This run uses the IHP SG13G2 PDK with a modified .lib file. The gates' delay, capacitance and power values were changed, so the results differ from those of the original IHP SG13G2. The other PDK files (.lef, .gds, wire RC) are unchanged.

[config.mk]
export PLATFORM = ihp-sg13g2
export DESIGN_NAME = mac_rr_arbiter
export DESIGN_NICKNAME = d
export VERILOG_FILES = /design/src/rtl/mac_rr_arbiter.sv
export SDC_FILE = /design/constraint.sdc
export NUM_CORES = 1
export LEC_CHECK = 0
export ABC_CLOCK_PERIOD_IN_PS = 980
export BUFFER_PORTS_ARGS = -buffer_cell sg13g2_buf_4
export CORE_MARGIN = 20
export CORE_UTILIZATION = 39
export CTS_CLUSTER_SIZE = 6
export DETAILED_ROUTE_END_ITERATION = 16
export GPL_TIMING_DRIVEN = 0
export HOLD_SLACK_MARGIN = 0.03
export LIB_FILES = /design/modified/sg13g2_stdcell_typ_1p20V_25C.lib
export PLACE_DENSITY = 0.74
export SYNTH_ARGS = -nofsm -noshare
export SYNTH_HDL_FRONTEND = slang
export SYNTH_SLANG_ARGS = --single-unit
[constraint.sdc]
create_clock -name clk_i -period 0.98 [get_ports clk_i]
set_clock_uncertainty 0.1 [all_clocks]
set_input_delay 0.098 -clock clk_i [delete_from_list [all_inputs] [get_ports clk_i]]
set_output_delay 0.098 -clock clk_i [all_outputs]
set_load 0.03 [all_outputs]
[src/rtl/mac_rr_arbiter.sv]
// -----------------------------------------------------------------------------
// mac_rr_arbiter
// Shares one external combinational multiply-add unit (d = a*b + c) among
// NUM_REQ requesters. A round-robin pointer picks the next requester. The
// winner's operands are registered toward the shared unit. The unit's result
// is captured one cycle later and returned with the requester index. Only one
// transaction is in flight at a time.
//
// Ports
//   clk_i        clock, rising edge
//   rst_i        synchronous reset, active-high
//   req_valid_i  per-requester request valid
//   req_ready_o  per-requester accept, one-hot or zero, combinational in IDLE
//   req_a_i/b_i/c_i  packed operands, requester k at [k*DATA_W +: DATA_W]
//   mac_a_o/b_o/c_o  registered operands to the shared unit
//   mac_d_i      result from the shared unit
//   rsp_valid_o  response valid
//   rsp_ready_i  response consumer ready
//   rsp_id_o     index of the requester owning the response
//   rsp_d_o      registered result
//   busy_o       high whenever a transaction is in flight
// -----------------------------------------------------------------------------
module mac_rr_arbiter #(
    parameter int  NUM_REQ = 4,
    parameter int  DATA_W  = 8,
    localparam int ID_W    = $clog2(NUM_REQ)
) (
    input  logic                        clk_i,
    input  logic                        rst_i,
    input  logic [NUM_REQ-1:0]          req_valid_i,
    output logic [NUM_REQ-1:0]          req_ready_o,
    input  logic [NUM_REQ*DATA_W-1:0]   req_a_i,
    input  logic [NUM_REQ*DATA_W-1:0]   req_b_i,
    input  logic [NUM_REQ*DATA_W-1:0]   req_c_i,
    output logic [DATA_W-1:0]           mac_a_o,
    output logic [DATA_W-1:0]           mac_b_o,
    output logic [DATA_W-1:0]           mac_c_o,
    input  logic [2*DATA_W-1:0]         mac_d_i,
    output logic                        rsp_valid_o,
    input  logic                        rsp_ready_i,
    output logic [ID_W-1:0]             rsp_id_o,
    output logic [2*DATA_W-1:0]         rsp_d_o,
    output logic                        busy_o
);

    localparam logic [1:0] ST_IDLE = 2'd0;
    localparam logic [1:0] ST_EXEC = 2'd1;
    localparam logic [1:0] ST_RESP = 2'd2;

    logic [1:0]          state_r;
    logic [ID_W-1:0]     rr_ptr_r;
    logic [ID_W-1:0]     rsp_id_r;
    logic [DATA_W-1:0]   mac_a_r;
    logic [DATA_W-1:0]   mac_b_r;
    logic [DATA_W-1:0]   mac_c_r;
    logic [2*DATA_W-1:0] rsp_d_r;
    logic                rsp_valid_r;

    logic                grant_found_s;
    logic [ID_W-1:0]     winner_s;
    logic [ID_W-1:0]     cand_s;
    logic [ID_W-1:0]     next_ptr_s;
    logic [NUM_REQ-1:0]  grant_oh_s;
    logic [NUM_REQ-1:0]  req_ready_s;
    logic [DATA_W-1:0]   win_a_s;
    logic [DATA_W-1:0]   win_b_s;
    logic [DATA_W-1:0]   win_c_s;

    // Modular add of two indices below NUM_REQ; one subtraction suffices
    // because the sum is always below 2*NUM_REQ, even for non-power-of-two NUM_REQ.
    function automatic logic [ID_W-1:0] wrap_add(input logic [ID_W-1:0] base,
                                                 input logic [ID_W-1:0] off);
        logic [ID_W:0] sum;
        sum = {1'b0, base} + {1'b0, off};
        if (sum >= (ID_W+1)'(NUM_REQ)) begin
            sum = sum - (ID_W+1)'(NUM_REQ);
        end else begin
            sum = sum;
        end
        return sum[ID_W-1:0];
    endfunction

    // Round-robin search: first valid requester starting at rr_ptr_r.
    always_comb begin
        grant_found_s = 1'b0;
        winner_s      = '0;
        cand_s        = '0;
        grant_oh_s    = '0;
        for (int i = 0; i < NUM_REQ; i++) begin
            cand_s = wrap_add(rr_ptr_r, ID_W'(i));
            if (!grant_found_s && req_valid_i[cand_s]) begin
                grant_found_s      = 1'b1;
                winner_s           = cand_s;
                grant_oh_s[cand_s] = 1'b1;
            end else begin
                grant_found_s = grant_found_s;
            end
        end
        next_ptr_s = wrap_add(winner_s, ID_W'(1));
    end

    // Operand mux selecting the winner's packed a/b/c fields.
    always_comb begin
        win_a_s = '0;
        win_b_s = '0;
        win_c_s = '0;
        for (int k = 0; k < NUM_REQ; k++) begin
            if (winner_s == ID_W'(k)) begin
                win_a_s = req_a_i[k*DATA_W +: DATA_W];
                win_b_s = req_b_i[k*DATA_W +: DATA_W];
                win_c_s = req_c_i[k*DATA_W +: DATA_W];
            end else begin
                win_a_s = win_a_s;
            end
        end
    end

    // Grant is only offered in IDLE; held low during reset so every output reads 0.
    always_comb begin
        if ((state_r == ST_IDLE) && !rst_i) begin
            req_ready_s = grant_oh_s;
        end else begin
            req_ready_s = '0;
        end
    end

    // Control FSM, round-robin pointer, operand and response registers.
    always_ff @(posedge clk_i) begin
        if (rst_i) begin
            state_r     <= ST_IDLE;
            rr_ptr_r    <= '0;
            rsp_id_r    <= '0;
            mac_a_r     <= '0;
            mac_b_r     <= '0;
            mac_c_r     <= '0;
            rsp_d_r     <= '0;
            rsp_valid_r <= 1'b0;
        end else begin
            case (state_r)
                ST_IDLE: begin
                    if (grant_found_s) begin
                        mac_a_r  <= win_a_s;
                        mac_b_r  <= win_b_s;
                        mac_c_r  <= win_c_s;
                        rsp_id_r <= winner_s;
                        rr_ptr_r <= next_ptr_s;
                        state_r  <= ST_EXEC;
                    end
                end
                ST_EXEC: begin
                    // Shared unit has had a full cycle to settle on mac_*_o.
                    rsp_d_r     <= mac_d_i;
                    rsp_valid_r <= 1'b1;
                    state_r     <= ST_RESP;
                end
                ST_RESP: begin
                    if (rsp_ready_i) begin
                        rsp_valid_r <= 1'b0;
                        state_r     <= ST_IDLE;
                    end
                end
                default: begin
                    rsp_valid_r <= 1'b0;
                    state_r     <= ST_IDLE;
                end
            endcase
        end
    end

    assign req_ready_o = req_ready_s;
    assign mac_a_o     = mac_a_r;
    assign mac_b_o     = mac_b_r;
    assign mac_c_o     = mac_c_r;
    assign rsp_valid_o = rsp_valid_r;
    assign rsp_id_o    = rsp_id_r;
    assign rsp_d_o     = rsp_d_r;
    assign busy_o      = (state_r != ST_IDLE);

endmodule

[ihp-sg13g2_excerpts/config.mk]
# Excerpt of ihp-sg13g2/config.mk
# A value set with ?= is a default, which the design's own settings replace.
export DONT_USE_CELLS += \
sg13g2_lgcp_1 \
sg13g2_sighold \
sg13g2_slgcp_1 \
sg13g2_dfrbp_2
export IO_PLACER_V ?= Metal2
export IO_PLACER_H ?= Metal3
export CORE_MARGIN ?= 17.5
export PLACE_DENSITY ?= 0.65
export MIN_ROUTING_LAYER    ?= Metal2
export MAX_ROUTING_LAYER    ?= Metal5
[ihp-sg13g2_excerpts/tech.lef]
# Excerpt of ihp-sg13g2/lef/sg13g2_tech.lef
LAYER Metal1
  TYPE ROUTING ;
  DIRECTION HORIZONTAL ;
  PITCH 0.42 ;
  WIDTH 0.16 ;
END Metal1
LAYER Metal2
  TYPE ROUTING ;
  DIRECTION VERTICAL ;
  PITCH 0.48 ;
  WIDTH 0.20 ;
END Metal2
LAYER Metal3
  TYPE ROUTING ;
  DIRECTION HORIZONTAL ;
  PITCH 0.42 ;
  WIDTH 0.20 ;
END Metal3
LAYER Metal4
  TYPE ROUTING ;
  DIRECTION VERTICAL ;
  PITCH 0.48 ;
  WIDTH 0.20 ;
END Metal4
LAYER Metal5
  TYPE ROUTING ;
  DIRECTION HORIZONTAL ;
  PITCH 0.42 ;
  WIDTH 0.20 ;
END Metal5
# Excerpt of ihp-sg13g2/lef/sg13g2_stdcell.lef
SITE CoreSite
  CLASS CORE ;
  SIZE 0.48 BY 3.78 ;
END CoreSite
[ihp-sg13g2_excerpts/setRC.tcl]
# Excerpt of ihp-sg13g2/setRC.tcl
# Resistance in kohm and capacitance in pF, per um of wire. Final timing uses extracted values instead.
set_layer_rc -layer Metal2 -resistance 2.53519E-03 -capacitance 1.69121E-04
set_layer_rc -layer Metal3 -resistance 1.54329E-03 -capacitance 1.82832E-04
set_layer_rc -layer Metal4 -resistance 6.31424E-04 -capacitance 1.66454E-04
set_layer_rc -layer Metal5 -resistance 6.84051E-04 -capacitance 8.57431E-05
set_wire_rc -signal -resistance 2.07259E-03 -capacitance 1.73072E-04
set_wire_rc -clock -resistance 2.48603E-03 -capacitance 1.44812E-04
[ihp-sg13g2_excerpts/modified/cells.lib]
/* Modified .lib (not the original IHP SG13G2 values) */
/* Excerpt of the modified library that the flow read. Cells: for some kinds of gate, the type with
   the most total area after synthesis of run 1. Some cells of the worst setup path after synthesis
   of run 1 are included. Some of that path's arcs have their delay table, with only the index
   points near the path's slews and loads. Further tables are examples, with their first few index
   points only. Other cells, attributes and tables are omitted. */
/* /design/modified/sg13g2_stdcell_typ_1p20V_25C.lib (modified) */
library (sg13g2_stdcell_typ_1p20V_25C) {
  delay_model : table_lookup;
  capacitive_load_unit (1,pf);
  leakage_power_unit : "1pW";
  time_unit : "1ns";
  voltage_unit : "1V";
  nom_voltage : 1.2;
  power_lut_template (POWER_7x7ds1) {
    variable_1 : input_transition_time;
    variable_2 : total_output_net_capacitance;
  }
  lu_table_template (TIMING_DELAY_7x7ds1) {
    variable_1 : input_net_transition;
    variable_2 : total_output_net_capacitance;
  }
  power_lut_template (passive_POWER_7x1ds1) {
    variable_1 : input_transition_time;
  }
  cell (sg13g2_a21oi_1) {
    area : 9.072;
    cell_leakage_power : 62.9624;
    pin (Y) {
      direction : "output";
      function : "!((A1*A2)+B1)";
      max_capacitance : 0.3;
      timing () {
        related_pin : "A1";
        timing_sense : negative_unate;
        timing_type : combinational;
        cell_rise (TIMING_DELAY_7x7ds1) {
          index_1 ("0.0186, 0.0966");
          index_2 ("0.001, 0.0234");
          values ( \
            "0.0440956, 0.167981", \
            "0.0682889, 0.198492" \
          );
        }
      }
      internal_power () {
        related_pin : "B1";
        rise_power (POWER_7x7ds1) {
          index_1 ("0.0186, 0.0966");
          index_2 ("0.001, 0.0234, 0.039");
          values ( \
            "0.0029985, 0.00359676, 0.00354158", \
            "0.00291902, 0.00326401, 0.00332823" \
          );
        }
      }
    }
    pin (A1) {
      direction : "input";
      capacitance : 0.00316462;
    }
    pin (A2) {
      direction : "input";
      capacitance : 0.00320196;
    }
    pin (B1) {
      direction : "input";
      capacitance : 0.0030222;
    }
  }
  cell (sg13g2_and3_1) {
    area : 12.7008;
    cell_leakage_power : 129.063;
    pin (X) {
      direction : "output";
      function : "(A*B*C)";
      max_capacitance : 0.3;
      timing () {
        related_pin : "C";
        timing_sense : positive_unate;
        timing_type : combinational;
        cell_rise (TIMING_DELAY_7x7ds1) {
          index_1 ("0.0186, 0.0966");
          index_2 ("0.001, 0.0234, 0.039");
          values ( \
            "0.0689872, 0.119477, 0.149028", \
            "0.08844, 0.139367, 0.168853" \
          );
        }
      }
    }
    pin (A) {
      direction : "input";
      capacitance : 0.00218072;
    }
    pin (B) {
      direction : "input";
      capacitance : 0.00216239;
    }
    pin (C) {
      direction : "input";
      capacitance : 0.00216933;
    }
  }
  cell (sg13g2_buf_16) {
    area : 45.36;
    pin (X) {
      direction : "output";
      function : "A";
      max_capacitance : 4.8;
      timing () {
        related_pin : "A";
        timing_sense : positive_unate;
        timing_type : combinational;
        cell_fall (TIMING_DELAY_7x7ds1) {
          index_1 ("0.0186, 0.0966");
          index_2 ("0.001, 0.3744, 0.624");
          values ( \
            "0.0353488, 0.0725536, 0.0925747", \
            "0.0560879, 0.0940173, 0.113989" \
          );
        }
      }
    }
    pin (A) {
      direction : "input";
      capacitance : 0.0153449;
    }
  }
  cell (sg13g2_buf_2) {
    area : 9.072;
    pin (X) {
      direction : "output";
      function : "A";
      max_capacitance : 0.6;
      timing () {
        related_pin : "A";
        timing_sense : positive_unate;
        timing_type : combinational;
        cell_fall (TIMING_DELAY_7x7ds1) {
          index_1 ("0.0186, 0.0966");
          index_2 ("0.001, 0.0468");
          values ( \
            "0.0341867, 0.0686381", \
            "0.0545041, 0.0896834" \
          );
        }
      }
    }
    pin (A) {
      direction : "input";
      capacitance : 0.00235733;
    }
  }
  cell (sg13g2_buf_8) {
    area : 23.5872;
    cell_leakage_power : 318.637;
    pin (X) {
      direction : "output";
      function : "A";
      max_capacitance : 2.4;
    }
    pin (A) {
      direction : "input";
      capacitance : 0.0077092;
    }
  }
  cell (sg13g2_dfrbpq_1) {
    area : 48.9888;
    cell_leakage_power : 255.258;
    pin (Q) {
      direction : "output";
      function : "IQ";
      max_capacitance : 0.3;
      timing () {
        related_pin : "CLK";
        timing_sense : non_unate;
        timing_type : rising_edge;
        cell_rise (TIMING_DELAY_7x7ds1) {
          index_1 ("0.0186, 0.0966, 0.174");
          index_2 ("0.001, 0.0234");
          values ( \
            "0.0969134, 0.137365", \
            "0.120207, 0.161015", \
            "0.136122, 0.176855" \
          );
        }
      }
    }
    pin (CLK) {
      direction : "input";
      capacitance : 0.00252041;
      internal_power () {
        rise_power (passive_POWER_7x1ds1) {
          index_1 ("0.0186, 0.0966");
          values ( \
            "0.0150236, 0.0144983" \
          );
        }
      }
    }
    pin (D) {
      direction : "input";
      capacitance : 0.00129185;
    }
    pin (RESET_B) {
      direction : "input";
      capacitance : 0.00462886;
    }
    ff (IQ,IQN) {
      clear : "RESET_B'";
      clocked_on : "CLK";
      next_state : "D";
    }
  }
  cell (sg13g2_inv_1) {
    area : 5.4432;
    cell_leakage_power : 38.432;
    pin (Y) {
      direction : "output";
      function : "!(A)";
      max_capacitance : 0.3;
      timing () {
        related_pin : "A";
        timing_sense : negative_unate;
        timing_type : combinational;
        cell_rise (TIMING_DELAY_7x7ds1) {
          index_1 ("0.0186, 0.0966, 0.174");
          index_2 ("0.001, 0.0234, 0.039");
          values ( \
            "0.0148066, 0.0611258, 0.0922586", \
            "0.02868, 0.0917129, 0.124086", \
            "0.0356107, 0.115942, 0.152091" \
          );
        }
      }
    }
    pin (A) {
      direction : "input";
      capacitance : 0.00232263;
    }
  }
  cell (sg13g2_nand2_1) {
    area : 7.2576;
    cell_leakage_power : 49.5598;
    pin (Y) {
      direction : "output";
      function : "!(A*B)";
      max_capacitance : 0.3;
    }
    pin (A) {
      direction : "input";
      capacitance : 0.00236646;
    }
    pin (B) {
      direction : "input";
      capacitance : 0.00244206;
    }
  }
  cell (sg13g2_nand2_2) {
    area : 10.8864;
    pin (Y) {
      direction : "output";
      function : "!(A*B)";
      max_capacitance : 0.6;
      timing () {
        related_pin : "A";
        timing_sense : negative_unate;
        timing_type : combinational;
        cell_rise (TIMING_DELAY_7x7ds1) {
          index_1 ("0.0186, 0.0966");
          index_2 ("0.001, 0.0468");
          values ( \
            "0.0130847, 0.0554836", \
            "0.024942, 0.0827853" \
          );
        }
      }
    }
    pin (A) {
      direction : "input";
      capacitance : 0.00458513;
    }
    pin (B) {
      direction : "input";
      capacitance : 0.00468477;
    }
  }
  cell (sg13g2_nor2b_2) {
    area : 12.7008;
    pin (Y) {
      direction : "output";
      function : "!(A+!B_N)";
      max_capacitance : 0.6;
      timing () {
        related_pin : "B_N";
        timing_sense : positive_unate;
        timing_type : combinational;
        cell_fall (TIMING_DELAY_7x7ds1) {
          index_1 ("0.0186, 0.0966, 0.174");
          index_2 ("0.001, 0.0468, 0.078");
          values ( \
            "0.0413293, 0.0765684, 0.0978845", \
            "0.0630356, 0.098894, 0.12025", \
            "0.0775744, 0.114256, 0.135666" \
          );
        }
      }
    }
    pin (A) {
      direction : "input";
      capacitance : 0.00521792;
    }
    pin (B_N) {
      direction : "input";
      capacitance : 0.00246603;
    }
  }
  cell (sg13g2_nor3_1) {
    area : 9.072;
    cell_leakage_power : 71.3131;
    pin (Y) {
      direction : "output";
      function : "!(A+B+C)";
      max_capacitance : 0.3;
    }
    pin (A) {
      direction : "input";
      capacitance : 0.0027701;
    }
    pin (B) {
      direction : "input";
      capacitance : 0.00278048;
    }
    pin (C) {
      direction : "input";
      capacitance : 0.00266686;
    }
  }
  cell (sg13g2_o21ai_1) {
    area : 9.072;
    cell_leakage_power : 67.1192;
    pin (Y) {
      direction : "output";
      function : "!((A1+A2)*B1)";
      max_capacitance : 0.3;
      timing () {
        related_pin : "A1";
        timing_sense : negative_unate;
        timing_type : combinational;
        cell_rise (TIMING_DELAY_7x7ds1) {
          index_1 ("0.0186, 0.0966, 0.174");
          index_2 ("0.001, 0.0234");
          values ( \
            "0.0487943, 0.163248", \
            "0.0696043, 0.186903", \
            "0.0831353, 0.207148" \
          );
        }
      }
      internal_power () {
        related_pin : "B1";
        rise_power (POWER_7x7ds1) {
          index_1 ("0.0186, 0.0966, 0.174");
          index_2 ("0.001, 0.0234, 0.039");
          values ( \
            "0.00184697, 0.00240706, 0.00239875", \
            "0.00167971, 0.00214965, 0.00219215", \
            "0.00184142, 0.00199189, 0.0021406" \
          );
        }
      }
    }
    pin (A1) {
      direction : "input";
      capacitance : 0.00316926;
    }
    pin (A2) {
      direction : "input";
      capacitance : 0.00314016;
    }
    pin (B1) {
      direction : "input";
      capacitance : 0.00301705;
    }
  }
  cell (sg13g2_or2_2) {
    area : 10.8864;
    cell_leakage_power : 90.7843;
    pin (X) {
      direction : "output";
      function : "(A+B)";
      max_capacitance : 0.6;
    }
    pin (A) {
      direction : "input";
      capacitance : 0.00267714;
    }
    pin (B) {
      direction : "input";
      capacitance : 0.00248916;
    }
  }
  cell (sg13g2_or4_1) {
    area : 14.5152;
    pin (X) {
      direction : "output";
      function : "(A+B+C+D)";
      max_capacitance : 0.3;
      timing () {
        related_pin : "B";
        timing_sense : positive_unate;
        timing_type : combinational;
        cell_fall (TIMING_DELAY_7x7ds1) {
          index_1 ("0.0186, 0.0966");
          index_2 ("0.001, 0.0234");
          values ( \
            "0.128741, 0.190463", \
            "0.147574, 0.209408" \
          );
        }
      }
    }
    pin (A) {
      direction : "input";
      capacitance : 0.00282076;
    }
    pin (B) {
      direction : "input";
      capacitance : 0.00272189;
    }
    pin (C) {
      direction : "input";
      capacitance : 0.00268619;
    }
    pin (D) {
      direction : "input";
      capacitance : 0.0025967;
    }
  }
  cell (sg13g2_tiehi) {
    area : 7.2576;
    cell_leakage_power : 50.5175;
    pin (L_HI) {
      direction : "output";
      function : "1";
    }
  }
}
The following results are with the modified .lib, not the original.
Word-level counts from Yosys, hierarchy flattened
Cells that the tools add are included.

word-level totals
  register bits = 47
  input port bits = 119
  output and inout bits = 48
  logic and storage cells = 110

operators by class
  add/subtract/negate cells = 9
  magnitude comparators = 13
  equality and inequality tests = 7
  multiplexer cells = 51
  bitwise gates (word level) = 4
  reduce and logical (&&, ||, !) cells = 18

operator list
  kind                                                                                 number
  8-bit two-way mux                                                                    12
  2-bit two-way mux                                                                    11
  4-bit two-way mux                                                                    5
  1-bit two-way mux                                                                    13
  3-bit greater-or-equal comparator, second input constant                             4
  2-bit by 3-bit less-than comparator with 1-bit output, second input constant         4
  4-bit OR                                                                             3
  2-bit by 1-bit subtractor with 2-bit output, second input constant                   5
  1-bit binary-select mux with 2-bit select                                            4
  1-bit demux with 2-bit select                                                        4
  2-bit by 1-bit greater-or-equal comparator with 1-bit output, second input constant  4
  1-bit logical AND                                                                    8
  2-bit by 1-bit adder with 3-bit output, second input constant                        2
  2-bit by 2-bit adder with 3-bit output, second input constant                        2
  2-bit == test, second input constant                                                 3
  2-bit one-hot mux with 3 select lines                                                1
  2-bit AND reduction                                                                  3
  2-bit by 1-bit == test with 1-bit output, second input constant                      2
  1-bit zero test                                                                      4
  2-bit zero test                                                                      2
  2-bit != test, second input constant                                                 2
  2-bit by 3-bit greater-or-equal comparator with 1-bit output, second input constant  1
  1-bit one-hot mux with 3 select lines                                                1
  2-bit nonzero test                                                                   1
  1-bit inverter                                                                       1

Logic depth before layout (Yosys ltp)
Gate-level depths: netlist of run 1.

  word-level depth = 19
  depth in mapped cells = 8
  depth with buffers taken out = 5

Worst setup path before layout of run 1
No wires, ideal clock.

  kind = input port to output port
  from = in req_valid_i[0]
  to = out req_ready_o[3]
  arrival = 0.615 ns
  required time = 0.782 ns
  setup slack = 0.167 ns
  stages = 7
  path buffers = 3
  cell sequence = buf_16 nor2b_2 or4_1 buf_2 buf_2 nand2_2 and3_1

between the ends
  cells in the longest elaborated chain, start to end = 13
  elaborated cells between the ends (all ways) = 25
  those cells by class = 16 x mux; 3 x bitwise; 6 x reduce/logical

ends and longest elaborated chain
  item                                       RTL line  text
  from (decl)                                30        input logic [NUM_REQ-1:0] req_valid_i,
  1-bit binary-select mux with 2-bit select  91        if (!grant_found_s && req_valid_i[cand_s]) begin
  1-bit two-way mux (implied by the code)    91
  1-bit two-way mux                          91
  1-bit zero test                            91
  1-bit logical AND                          91
  1-bit two-way mux                          91
  1-bit zero test                            91
  1-bit logical AND                          91
  1-bit two-way mux                          91
  1-bit zero test                            91
  1-bit logical AND                          91
  4-bit two-way mux *                        91
  4-bit two-way mux *                        120       if ((state_r == ST_IDLE) && !rst_i) begin
  to (decl)                                  31        output logic [NUM_REQ-1:0] req_ready_o,

Mark *: on every way between the ends. The rest lies on a longest branch, timed or not. The select of a mux whose other input is x is not followed.

Final worst setup path of run 1
  from = reg rr_ptr_r[0]
  to = reg mac_b_r[7] (netlist: mac_b_o[7])

between the ends
  cells in the longest elaborated chain, start to end = 19
  elaborated cells between the ends (all ways) = 46
  those cells by class = 7 x add/sub; 4 x order compare; 3 x eq/ne; 24 x mux; 8 x reduce/logical

ends and longest elaborated chain
  item                                                                                             RTL line  text
  from (decl)                                                                                      51        logic [ID_W-1:0] rr_ptr_r;
  from (signal assigned)                                                                           146       rr_ptr_r <= next_ptr_s;
  parallel branches: the longest is 19 deep, another holds 2-bit by 1-bit adder with 3-bit output  --
  to (signal assigned)                                                                             143       mac_b_r <= win_b_s;
  to (decl)                                                                                        54        logic [DATA_W-1:0] mac_b_r;

Parallel ways; which one is timed is not known. The select of a mux whose other input is x is not followed.
A chain may end at the register's enable or synchronous reset.

Use of the excerpt's cells after synthesis of run 1
instances and area
  library cell                   number  total area (µm²)
  dfrbpq_1                       47      2302.5
  o21ai_1                        66      598.8
  a21oi_1                        49      444.5
  nand2_1                        53      384.7
  buf_8                          11      259.5
  inv_1                          26      141.5
  and3_1                         9       114.3
  nor3_1                         10      90.7
  buf_16                         1       45.4
  buf_2                          5       45.4
  or2_2                          2       21.8
  or4_1                          1       14.5
  nor2b_2                        1       12.7
  nand2_2                        1       10.9
  tiehi                          1       7.3
  types not in the excerpt (17)  109     1180.9
  total                          392     5675.2

Slew, load and delay along the worst setup path after synthesis of run 1
No wires, ideal clock.

start of the path
  kind = input port to output port
  input arrival = 0.0980 ns

arcs
  library cell  pins    edges       input slew (ns)  output load (pF)  cell delay (ns)  arrival at the output (ns)
  buf_16        A->X    fall->fall  0.0000           0.0243            0.0327           0.1307
  nor2b_2       B_N->Y  fall->fall  0.0112           0.0110            0.0470           0.1777
  or4_1         B->X    fall->fall  0.0204           0.0055            0.1416           0.3193
  buf_2         A->X    fall->fall  0.0356           0.0270            0.0582           0.3775
  buf_2         A->X    fall->fall  0.0301           0.0242            0.0546           0.4322
  nand2_2       A->Y    fall->rise  0.0277           0.0305            0.0430           0.4751
  and3_1        C->X    rise->rise  0.0485           0.0300            0.1396           0.6147

end of the path
  arrival = 0.6147 ns
  required time = 0.7820 ns
  setup slack = 0.1673 ns

The following results are with the modified .lib, not the original.
==> results.py, run 1 <==
metrics = {
    "status": {
        "status": "finished, final reports clean",
    },
    "die": {
        "start_util_pct": 40.4,
        "coreArea_um2": 14100,
        "die_w_um": 161,
        "nWellTaps": 0,
        "rows": 31,
        "io_pins": 167,
        "dieArea_um2": 25800,
        "dieHeight_um": 161,
    },
    "route": {
        "final_antenna_net_count": 0,
        "drt_iter0_drc": 277,
        "vias_per_cell": 5.74,
        "drc": 0,
        "num_vias": 3995,
        "drt_first_pass_iters": 4,
        "wl_mm": 20.1,
        "wl_per_cell_um": 28.9,
    },
    "critical_path": {
        "crit_required_ps": 920,
        "r2r-start": "rr_ptr_r[0]$_SDFFE_PP0P_",
        "start_kind": "flip-flop",
        "crit_buf_inv": 2,
        "r2r.worst_path.cells": 7,
        "r2r_end": "mac_b_o[7]$_SDFFE_PP0P_",
        "cp-startpoint": "rr_ptr_r[0]$_SDFFE_PP0P_",
        "slowest_delay_ps": 220,
        "cp-end-kind": "flip-flop",
        "crit_fanout": 5,
        "cp_common_cell": "a221oi_1",
        "r2r_setup_slack_ps": 0.2,
        "crit_family": "compound AO/OA/AOI/OAI gates",
        "slowest_stage": "a221oi_1",
        "path_class": "flip-flop to flip-flop",
        "path_cells": "buf_8, nand2b_2, a221oi_1, buf_2, nor2_2, a221oi_1, a21oi_1",
        "critPathArrivalTime_ps": 920,
    },
    "placed_design": {
        "place_congestion": 0.581,
        "portBuffers": 163,
        "hpwl_mm": 16.1,
    },
    "sta": {
        "slew-limit-headroom_pct": 91.7,
        "period_share_pct": 100,
        "rsz0062_at_grt": "yes",
        "slew_violations": 0,
        "finalSetupTns_ps": 0,
        "clock.fmax_mhz": 1020,
        "period_needed_ps": 980,
        "setup_viol": 0,
        "tightest_slew_ps": 207,
        "hold_viol": 0,
        "drv_fanout": 0,
    },
    "cells_and_area": {
        "fin_util_pct": 68.2,
        "nets": 816,
        "syn_to_final_growth_pct": 69.0,
        "fillers": 683,
        "diodes": 0,
        "layout-drive-gt1-share_pct": 32.2,
    },
    "clock_network": {
        "numCtsBuffers": 9,
        "cts_tree": "built",
        "clk_path_buf_depth": 2,
        "clk_latency_ps": 120,
        "cts_num_sinks": 47,
        "h-tree-depth": 3,
        "cts_root_buffer": "buf_4",
        "path_clk_slew_ps": 30,
    },
    "yosys": {
        "synth_top_cell_area_share_pct": 40.6,
        "avgSynthCellArea_um2": 14.5,
        "synthMostInstantiatedCell": "o21ai_1",
        "yosysWarnings": 1,
        "ys_seq_area_share_pct": 40.6,
        "synth.largest_area_cell": "dfrbpq_1",
        "ys_top_cells_by_area": "dfrbpq_1, o21ai_1, a21oi_1",
        "synth.cell_area_um2": 5680,
        "ys_types": 32,
        "yosys-top-cells-count": "o21ai_1, nand2_1, a21oi_1, dfrbpq_1, inv_1",
        "ys.flop_type": "dfrbpq_1",
        "synthCells": 392,
        "synth_seq_cells": 47,
    },
    "global_routing": {
        "grt_antenna_before_repair": 0,
        "grt_pass1_wl_mm": 29.1,
        "grtUsageTotal_pct": 10.2,
        "grt_max_degree": 9,
        "grt_overflow": 0,
        "grt_pass1_vias": 3900,
    },
    "hold_path": {
        "worstHoldStart": "req_b_i[9]",
        "hold_depth": 3,
        "hp-class": "input pin to flip-flop",
        "hold_end": "mac_b_o[1]$_SDFFE_PP0P_",
    },
    "power": {
        "powerDensity_nw_per_um2": 750,
        "leakage_nw": 264,
        "vdd_drop_max_v": 0.0115,
    },
    "job": {
        "cap_violations": 0,
    },
}
[how the worst max path moves through the flow]
stage	endpoint	slack (ps)	cells past startpoint
4_1_cts	req_ready_o[3]	-20	10
5_1_grt	mac_c_o[4]$_SDFFE_PP0P_	-30	11
3_5_place_dp	req_ready_o[3]	-180	12
6_report	mac_b_o[7]$_SDFFE_PP0P_	0.2	7
3_3_place_gp	mac_a_o[6]$_SDFFE_PP0P_	-3	8
2_1_floorplan	req_ready_o[3]	170	7
[layout by cell type, fill, tap and decap left out, drive strengths merged]
master         n
dlygate4sd3   17
a22oi          6
nand4          1
a221oi        20
and3           9
a21oi         50
nor3          10
or2            3
and4           1
or4            2
nand2b         5
nor2b          4
and2          10
buf          273
nand2         54
nor4           1
nand3         17
tiehi         47
o21ai         66
a21o          18
inv           26
nor2           9
dfrbpq        47
[per-layer routing]
| layer | vias up | routed length [um] | track usage (%) |
|---|---|---|---|
| Metal5 | - | 4 | 0 |
| Metal4 | 2 | 1060 | 0.281 |
| Metal3 | 168 | 8270 | 14.9 |
| Metal2 | 1831 | 10800 | 27.0 |
| Metal1 | 1994 | - | - |
[through the flow]
stage	std cells	hold WS, ps	power, mW	cell area (um^2)	setup WS [ps]
2_1_floorplan	438	73.1	5.26	6010	167
3_3_place_gp	601	87.1	6.05	8380	-2.68
3_5_place_dp	633	90.3	6.15	8610	-181
4_1_cts	681	30.7	7.09	9350	-21.3
5_1_grt	696	35.2	7.45	9590	-29.7
6_report	696	33.1	7.19	9590	0.151
[cell families after synthesis]
kind of cell,Yosys count,share of synthesized area (%)
buffers and inverters,58,10.8
flip-flops,47,40.6
other,1,0.128
AND/OR/NAND/NOR,126,19.5
AO/OA/AOI/OAI,160,28.9
[flip-flops by register name, indices dropped and copies added, names as in the netlist]
signal       flops
rr_ptr_r         2
mac_a_o          8
rsp_valid_o      1
state_r          2
mac_c_o          8
rsp_id_o         2
rsp_d_o         16
mac_b_o          8
[final cells by class]
| class | count | area (um^2) | share of cell area (%) |
|---|---|---|---|
| sequential | 47 | 2310 | 24.0 |
| inverter | 26 | 143 | 1.49 |
| multi-input combinational | 286 | 2780 | 29.0 |
| buffer | 30 | 495 | 5.16 |
| clock buffer | 10 | 140 | 1.46 |
| timing repair buffer | 250 | 3380 | 35.3 |
| tie | 47 | 341 | 3.56 |
[where the power goes]
part | internal [mW] | switching, mW
Clock | 0.335 | 0.427
Combinational | 1.18 | 1.13
Sequential | 4.01 | 0.106
[timing repair]
item | 4_1_cts | 5_1_grt
gates resized for setup | 31 | 17
setup endpoints to repair | 27 | 28
hold buffers | 17 | 0
hold endpoints to repair | 17 | 0
setup buffers | 22 | 19
pin swaps | 9 | 10
[worst register-to-register path: stages, from the launching register on]
cell      delay [ps]
dfrbpq_2         130
buf_8             40
nand2b_2          70
a221oi_1         130
buf_2             80
nor2_2            30
a221oi_1         220
a21oi_1          100
Note: power is estimated with default switching activity, not from simulation.
==> inputs of run 2 (changes only) <==
- CORE_ASPECT_RATIO: not set -> 0.7
The following results are with the modified .lib, not the original.
==> run 2 against run 1 <==
Net effect:
- sequential share of layout area decreased by 0.12 points
- cell count decreased by 1.0%
- register-to-register slack about the same
- routed wire length increased by 0.28%
- via count decreased by 4.3%
- utilization increased by 2.6 points
- highest routed layer is now Metal4
- the flow now finishes with violations (setup timing)
- first-iteration DRC count decreased by 27%
- global-route usage decreased by 0.069 points
==> results.py, run 2 (synthesis results as in run 1) <==
metrics = {
    "status": {
        "status": "finished with violations",
        "violations": "setup timing",
    },
    "critical_path": {
        "cp-startpoint": "rr_ptr_r[0]$_SDFFE_PP0P_",
        "critPathArrivalTime_ps": 810,
        "slowest_stage": "dfrbpq_2",
        "cp-end-kind": "output pin",
        "path_class": "flip-flop to output pin",
        "path_cells": "nand2b_1, nand4_1, buf_2, buf_4, buf_2, buf_8, nand2_2, buf_8, and3_1, buf_8",
        "slowest_delay_ps": 140,
        "start_kind": "flip-flop",
        "crit_fanout": 8,
        "cp_common_cell": "buf_8",
        "crit_required_ps": 780,
        "r2r-start": "rr_ptr_r[0]$_SDFFE_PP0P_",
    },
    "sta": {
        "setup_slack_ps": -28.3,
        "tightest_slew_ps": 185,
        "clock.fmax_mhz": 992,
        "slew-limit-headroom_pct": 92.6,
        "period_share_pct": 103,
        "period_needed_ps": 1010,
        "rsz0062_at_grt": "yes",
        "drv_fanout": 0,
        "slew_violations": 0,
        "hold_viol": 0,
        "setup_viol": 3,
        "finalSetupTns_ps": -43.9,
    },
    "die": {
        "dieHeight_um": 141,
        "die_w_um": 184,
        "start_util_pct": 41.7,
        "io_pins": 167,
        "dieArea_um2": 26000,
        "coreArea_um2": 13600,
        "nWellTaps": 0,
        "rows": 25,
    },
    "power": {
        "power_frac_comb_pct": 30.8,
        "p_int_mw": 5.87,
        "switching_share_pct": 22.6,
        "power_frac_clock_pct": 14.8,
        "leakage_nw": 239,
        "powerDensity_nw_per_um2": 787,
        "vdd_drop_max_v": 0.0176,
        "p_sw_mw": 1.72,
        "p_seq_share_pct": 54.4,
    },
    "cells_and_area": {
        "fin_util_pct": 70.8,
        "nets": 809,
        "layout_commonest_cell": "buf_4",
        "layout-drive-gt1-share_pct": 32.4,
        "fin_area_um2": 9640,
        "largest_register_ffs": 16,
        "diodes": 0,
        "syn_to_final_growth_pct": 69.8,
        "final_cell_mix": "buf_4, o21ai_1, buf_1",
    },
    "job": {
        "cap_violations": 0,
    },
    "route": {
        "wl_metal3_mm": 9.59,
        "wl_per_cell_um": 29.3,
        "final_antenna_net_count": 0,
        "drt_iter0_drc": 201,
        "num_vias": 3824,
        "vias_per_cell": 5.55,
        "wl_metal2_mm": 10.1,
        "drc": 0,
        "routed-wl-metal4_um": 524,
        "drt_first_pass_iters": 4,
        "wl_mm": 20.2,
    },
    "clock_network": {
        "numCtsBuffers": 9,
        "clk_latency_ps": 90,
        "clk_path_buf_depth": 2,
        "cts_root_buffer": "buf_8",
        "h-tree-depth": 3,
        "cts_tree": "built",
        "cts_num_sinks": 47,
        "path_clk_slew_ps": 20,
    },
    "global_routing": {
        "grt_overflow": 0,
        "grt_max_degree": 9,
        "grt_antenna_before_repair": 0,
        "grt_pass1_vias": 3987,
        "grtUsageTotal_pct": 10.1,
        "grt_pass1_wl_mm": 29.0,
    },
    "hold_path": {
        "worstHoldStart": "rsp_ready_i",
        "hp-class": "input pin to flip-flop",
    },
    "placed_design": {
        "place_congestion": 0.605,
        "placed_cell_area_um2": 8610,
        "portBuffers": 163,
        "hpwl_mm": 16.4,
    },
}
## run 2: per-stage QoR
stage | setup slack (ps) | cells | hold slack, ps | power (mW)
6_report | -28.3 | 689 | 43.1 | 7.58
5_1_grt | -54.0 | 689 | 38.9 | 7.83
4_1_cts | -13.9 | 665 | 36.4 | 7.46
3_5_place_dp | -216 | 633 | 88.6 | 6.17
3_3_place_gp | 15.2 | 601 | 86.6 | 6.06
2_1_floorplan | 167 | 438 | 73.1 | 5.26
## run 2: per-layer routing
metal	track usage, %	part of all wire [%]
Metal5	0	0
Metal4	0	2.6
Metal3	17.4	48
Metal2	23.7	50
## run 2: critical path: cells and delay by family (launching register included)
kind	cells	cell delay [ps]
simple gates	4	290
flops	1	140
buf+inv	6	310
## run 2: what timing repair did
action                     CTS  global route
hold endpoints to repair    16             0
setup endpoints to repair   28            21
pin swaps                    4            21
hold buffers                16             0
setup buffers                6            24
resized for setup           29            17
## run 2: worst paths after layout
| path | endpoint | slack [ps] | cells past startpoint |
|---|---|---|---|
| worst max-delay path | req_ready_o[3] | -30 | 10 |
| worst min-delay path | rsp_valid_o$_SDFFE_PP0P_ | 40 | 3 |
| worst max register to register | mac_c_o[1]$_SDFFE_PP0P_ | -10 | 11 |
| worst min register to register | rsp_d_o[10]$_SDFFE_PP0P_ | 90 | 2 |
## run 2: power by group through the flow
stage	logic, mW	clock network, mW	registers [mW]
final	2.34	1.12	4.12
after CTS	2.19	1.15	4.12
after floorplan	0.921	0	4.34
after global routing	2.50	1.19	4.14
after global placement	1.93	0	4.13
after detailed placement	2.03	0	4.14
## run 2: final cells by class
type,count,area (um^2)
sequential,47,2310
timing repair buffer,241,3350
buffer,32,513
fill,639,3970
multi-input combinational,286,2760
tie,47,341
clock buffer,10,221
inverter,26,142
==> inputs of run 3 (changes only) <==
- GPL_TIMING_DRIVEN: 0 -> 1
The following results are with the modified .lib, not the original.
==> run 3 against run 2 <==
Net effect:
- critical path type is now flip-flop to flip-flop
- clock-buffer cell count unchanged
- worst setup slack improved by 64 ps
- via count decreased by 4.3%
- first-iteration DRC count increased by 8.0%
- the run now ends clean
- die area unchanged
- final area decreased by 7.0%
- sequential power about the same
- utilization decreased by 4.9 points
==> results.py, run 3 (synthesis results as in run 1) <==
metrics = {
    "status": {
        "status": "finished, final reports clean",
    },
    "power": {
        "powerDensity_nw_per_um2": 806,
        "power_frac_clock_pct": 15.4,
        "p_int_mw": 5.62,
        "p_seq_share_pct": 57.0,
        "switching_share_pct": 22.2,
        "vdd_drop_max_v": 0.0139,
        "leakage_nw": 265,
        "p_sw_mw": 1.60,
        "power_frac_comb_pct": 27.5,
        "power.total_mw": 7.22,
    },
    "critical_path": {
        "slowest_stage": "a221oi_1",
        "path_class": "flip-flop to flip-flop",
        "start_kind": "flip-flop",
        "crit_family": "compound AO/OA/AOI/OAI gates",
        "critPathArrivalTime_ps": 850,
        "crit_fanout": 8,
        "path_cells": "a21o_1, a221oi_1, buf_2, buf_1, a221oi_1, a21oi_1",
        "cp-end-kind": "flip-flop",
        "crit_required_ps": 880,
        "crit_buf_inv": 2,
        "slowest_delay_ps": 180,
        "cp_common_cell": "a221oi_1",
    },
    "die": {
        "io_pins": 167,
        "coreArea_um2": 13600,
        "dieArea_um2": 26000,
        "rows": 25,
        "start_util_pct": 41.7,
        "nWellTaps": 0,
        "die_w_um": 184,
        "dieHeight_um": 141,
    },
    "placed_design": {
        "portBuffers": 166,
        "hpwl_mm": 15.6,
        "dp.cells": 634,
        "place_ws_ps": 25.8,
        "place_congestion": 0.600,
        "placed_cell_area_um2": 8440,
    },
    "sta": {
        "holdWs_ps": 37.7,
        "drv_fanout": 0,
        "setup_viol": 0,
        "rsz0062_at_grt": "no",
        "tightest_slew_ps": 158,
        "slew-limit-headroom_pct": 93.7,
        "period_share_pct": 96.4,
        "period_needed_ps": 944,
        "finalSetupTns_ps": 0,
        "slew_violations": 0,
        "hold_viol": 0,
        "clock.fmax_mhz": 1060,
        "setup_slack_ps": 35.5,
    },
    "hold_path": {
        "hp-class": "input pin to flip-flop",
    },
    "clock_network": {
        "numCtsBuffers": 9,
        "cts_tree": "built",
        "clk_path_buf_depth": 2,
        "cts_root_buffer": "buf_8",
        "clk_latency_ps": 90,
        "path_clk_slew_ps": 20,
        "cts_num_sinks": 47,
        "h-tree-depth": 3,
    },
    "global_routing": {
        "grt_max_degree": 9,
        "grt_antenna_before_repair": 0,
        "grt_pass1_wl_mm": 26.8,
        "grtUsageTotal_pct": 9.26,
        "grt_overflow": 0,
        "grt_pass1_vias": 3803,
    },
    "cells_and_area": {
        "layout-drive-gt1-share_pct": 30.4,
        "diodes": 0,
        "fin_area_um2": 8970,
        "syn_to_final_growth_pct": 58.0,
        "layout_commonest_cell": "buf_4",
        "nets": 784,
        "fin_util_pct": 65.9,
        "final_cell_mix": "buf_4, o21ai_1, nand2_1",
        "largest_register_ffs": 16,
        "fin_cells": 664,
    },
    "route": {
        "vias_per_cell": 5.51,
        "num_vias": 3658,
        "final_antenna_net_count": 0,
        "drt_first_pass_iters": 4,
        "wl_mm": 18.5,
        "drt_iter0_drc": 217,
        "drc": 0,
        "wl_per_cell_um": 27.8,
    },
    "job": {
        "cap_violations": 0,
    },
}
run 3: area by class of cell:
cell class | count | area, um^2
clock buffers | 10 | 221
inverters | 26 | 142
flip-flops and latches | 47 | 2300
fillers | 703 | 4640
repair buffers | 248 | 3210
multi-input cells | 286 | 2750
tie cells | 47 | 341
run 3: layer usage:
layer / up-vias / wire length, um / track usage [%]
Metal5: - / 0 / 0
Metal4: 0 / 433 / 0
Metal3: 80 / 8990 / 16.3
Metal2: 1653 / 9060 / 21.3
Metal1: 1925 / - / -
run 3: worst register-to-register path: cells and delay by family, from the launching register on:
family	cells	stage delay, ps
AOI/OAI and AO/OA	4	470
buffers and inverters	2	170
DFF	1	110
run 3: worst paths after layout:
path	startpoint	slack (ps)	depth (start not counted)	endpoint
max	rr_ptr_r[1]$_SDFFE_PP0P_	40	6	mac_b_o[0]$_SDFFE_PP0P_
min reg2reg	rsp_d_o[0]$_SDFFE_PP0P_	90	2	rsp_d_o[0]$_SDFFE_PP0P_
max reg2reg	rr_ptr_r[1]$_SDFFE_PP0P_	40	6	mac_b_o[0]$_SDFFE_PP0P_
min	mac_d_i[11]	40	3	rsp_d_o[11]$_SDFFE_PP0P_
run 3: what timing repair did:
| item | in CTS | in global routing |
|---|---|---|
| hold endpoints to repair | 16 | 0 |
| hold buffers | 16 | 0 |
| setup endpoints to repair | 1 | 23 |
| setup buffers | 0 | 4 |
| pin swaps | 0 | 5 |
| gates resized for setup | 1 | 3 |
run 3: power groups by stage:
stage / sequential, mW / clock [mW] / combinational, mW
6_report: 4.12 / 1.12 / 1.99
5_1_grt: 4.14 / 1.19 / 2.14
4_1_cts: 4.12 / 1.14 / 1.97
3_5_place_dp: 4.14 / 0 / 1.92
3_3_place_gp: 4.13 / 0 / 1.89
2_1_floorplan: 4.34 / 0 / 0.921
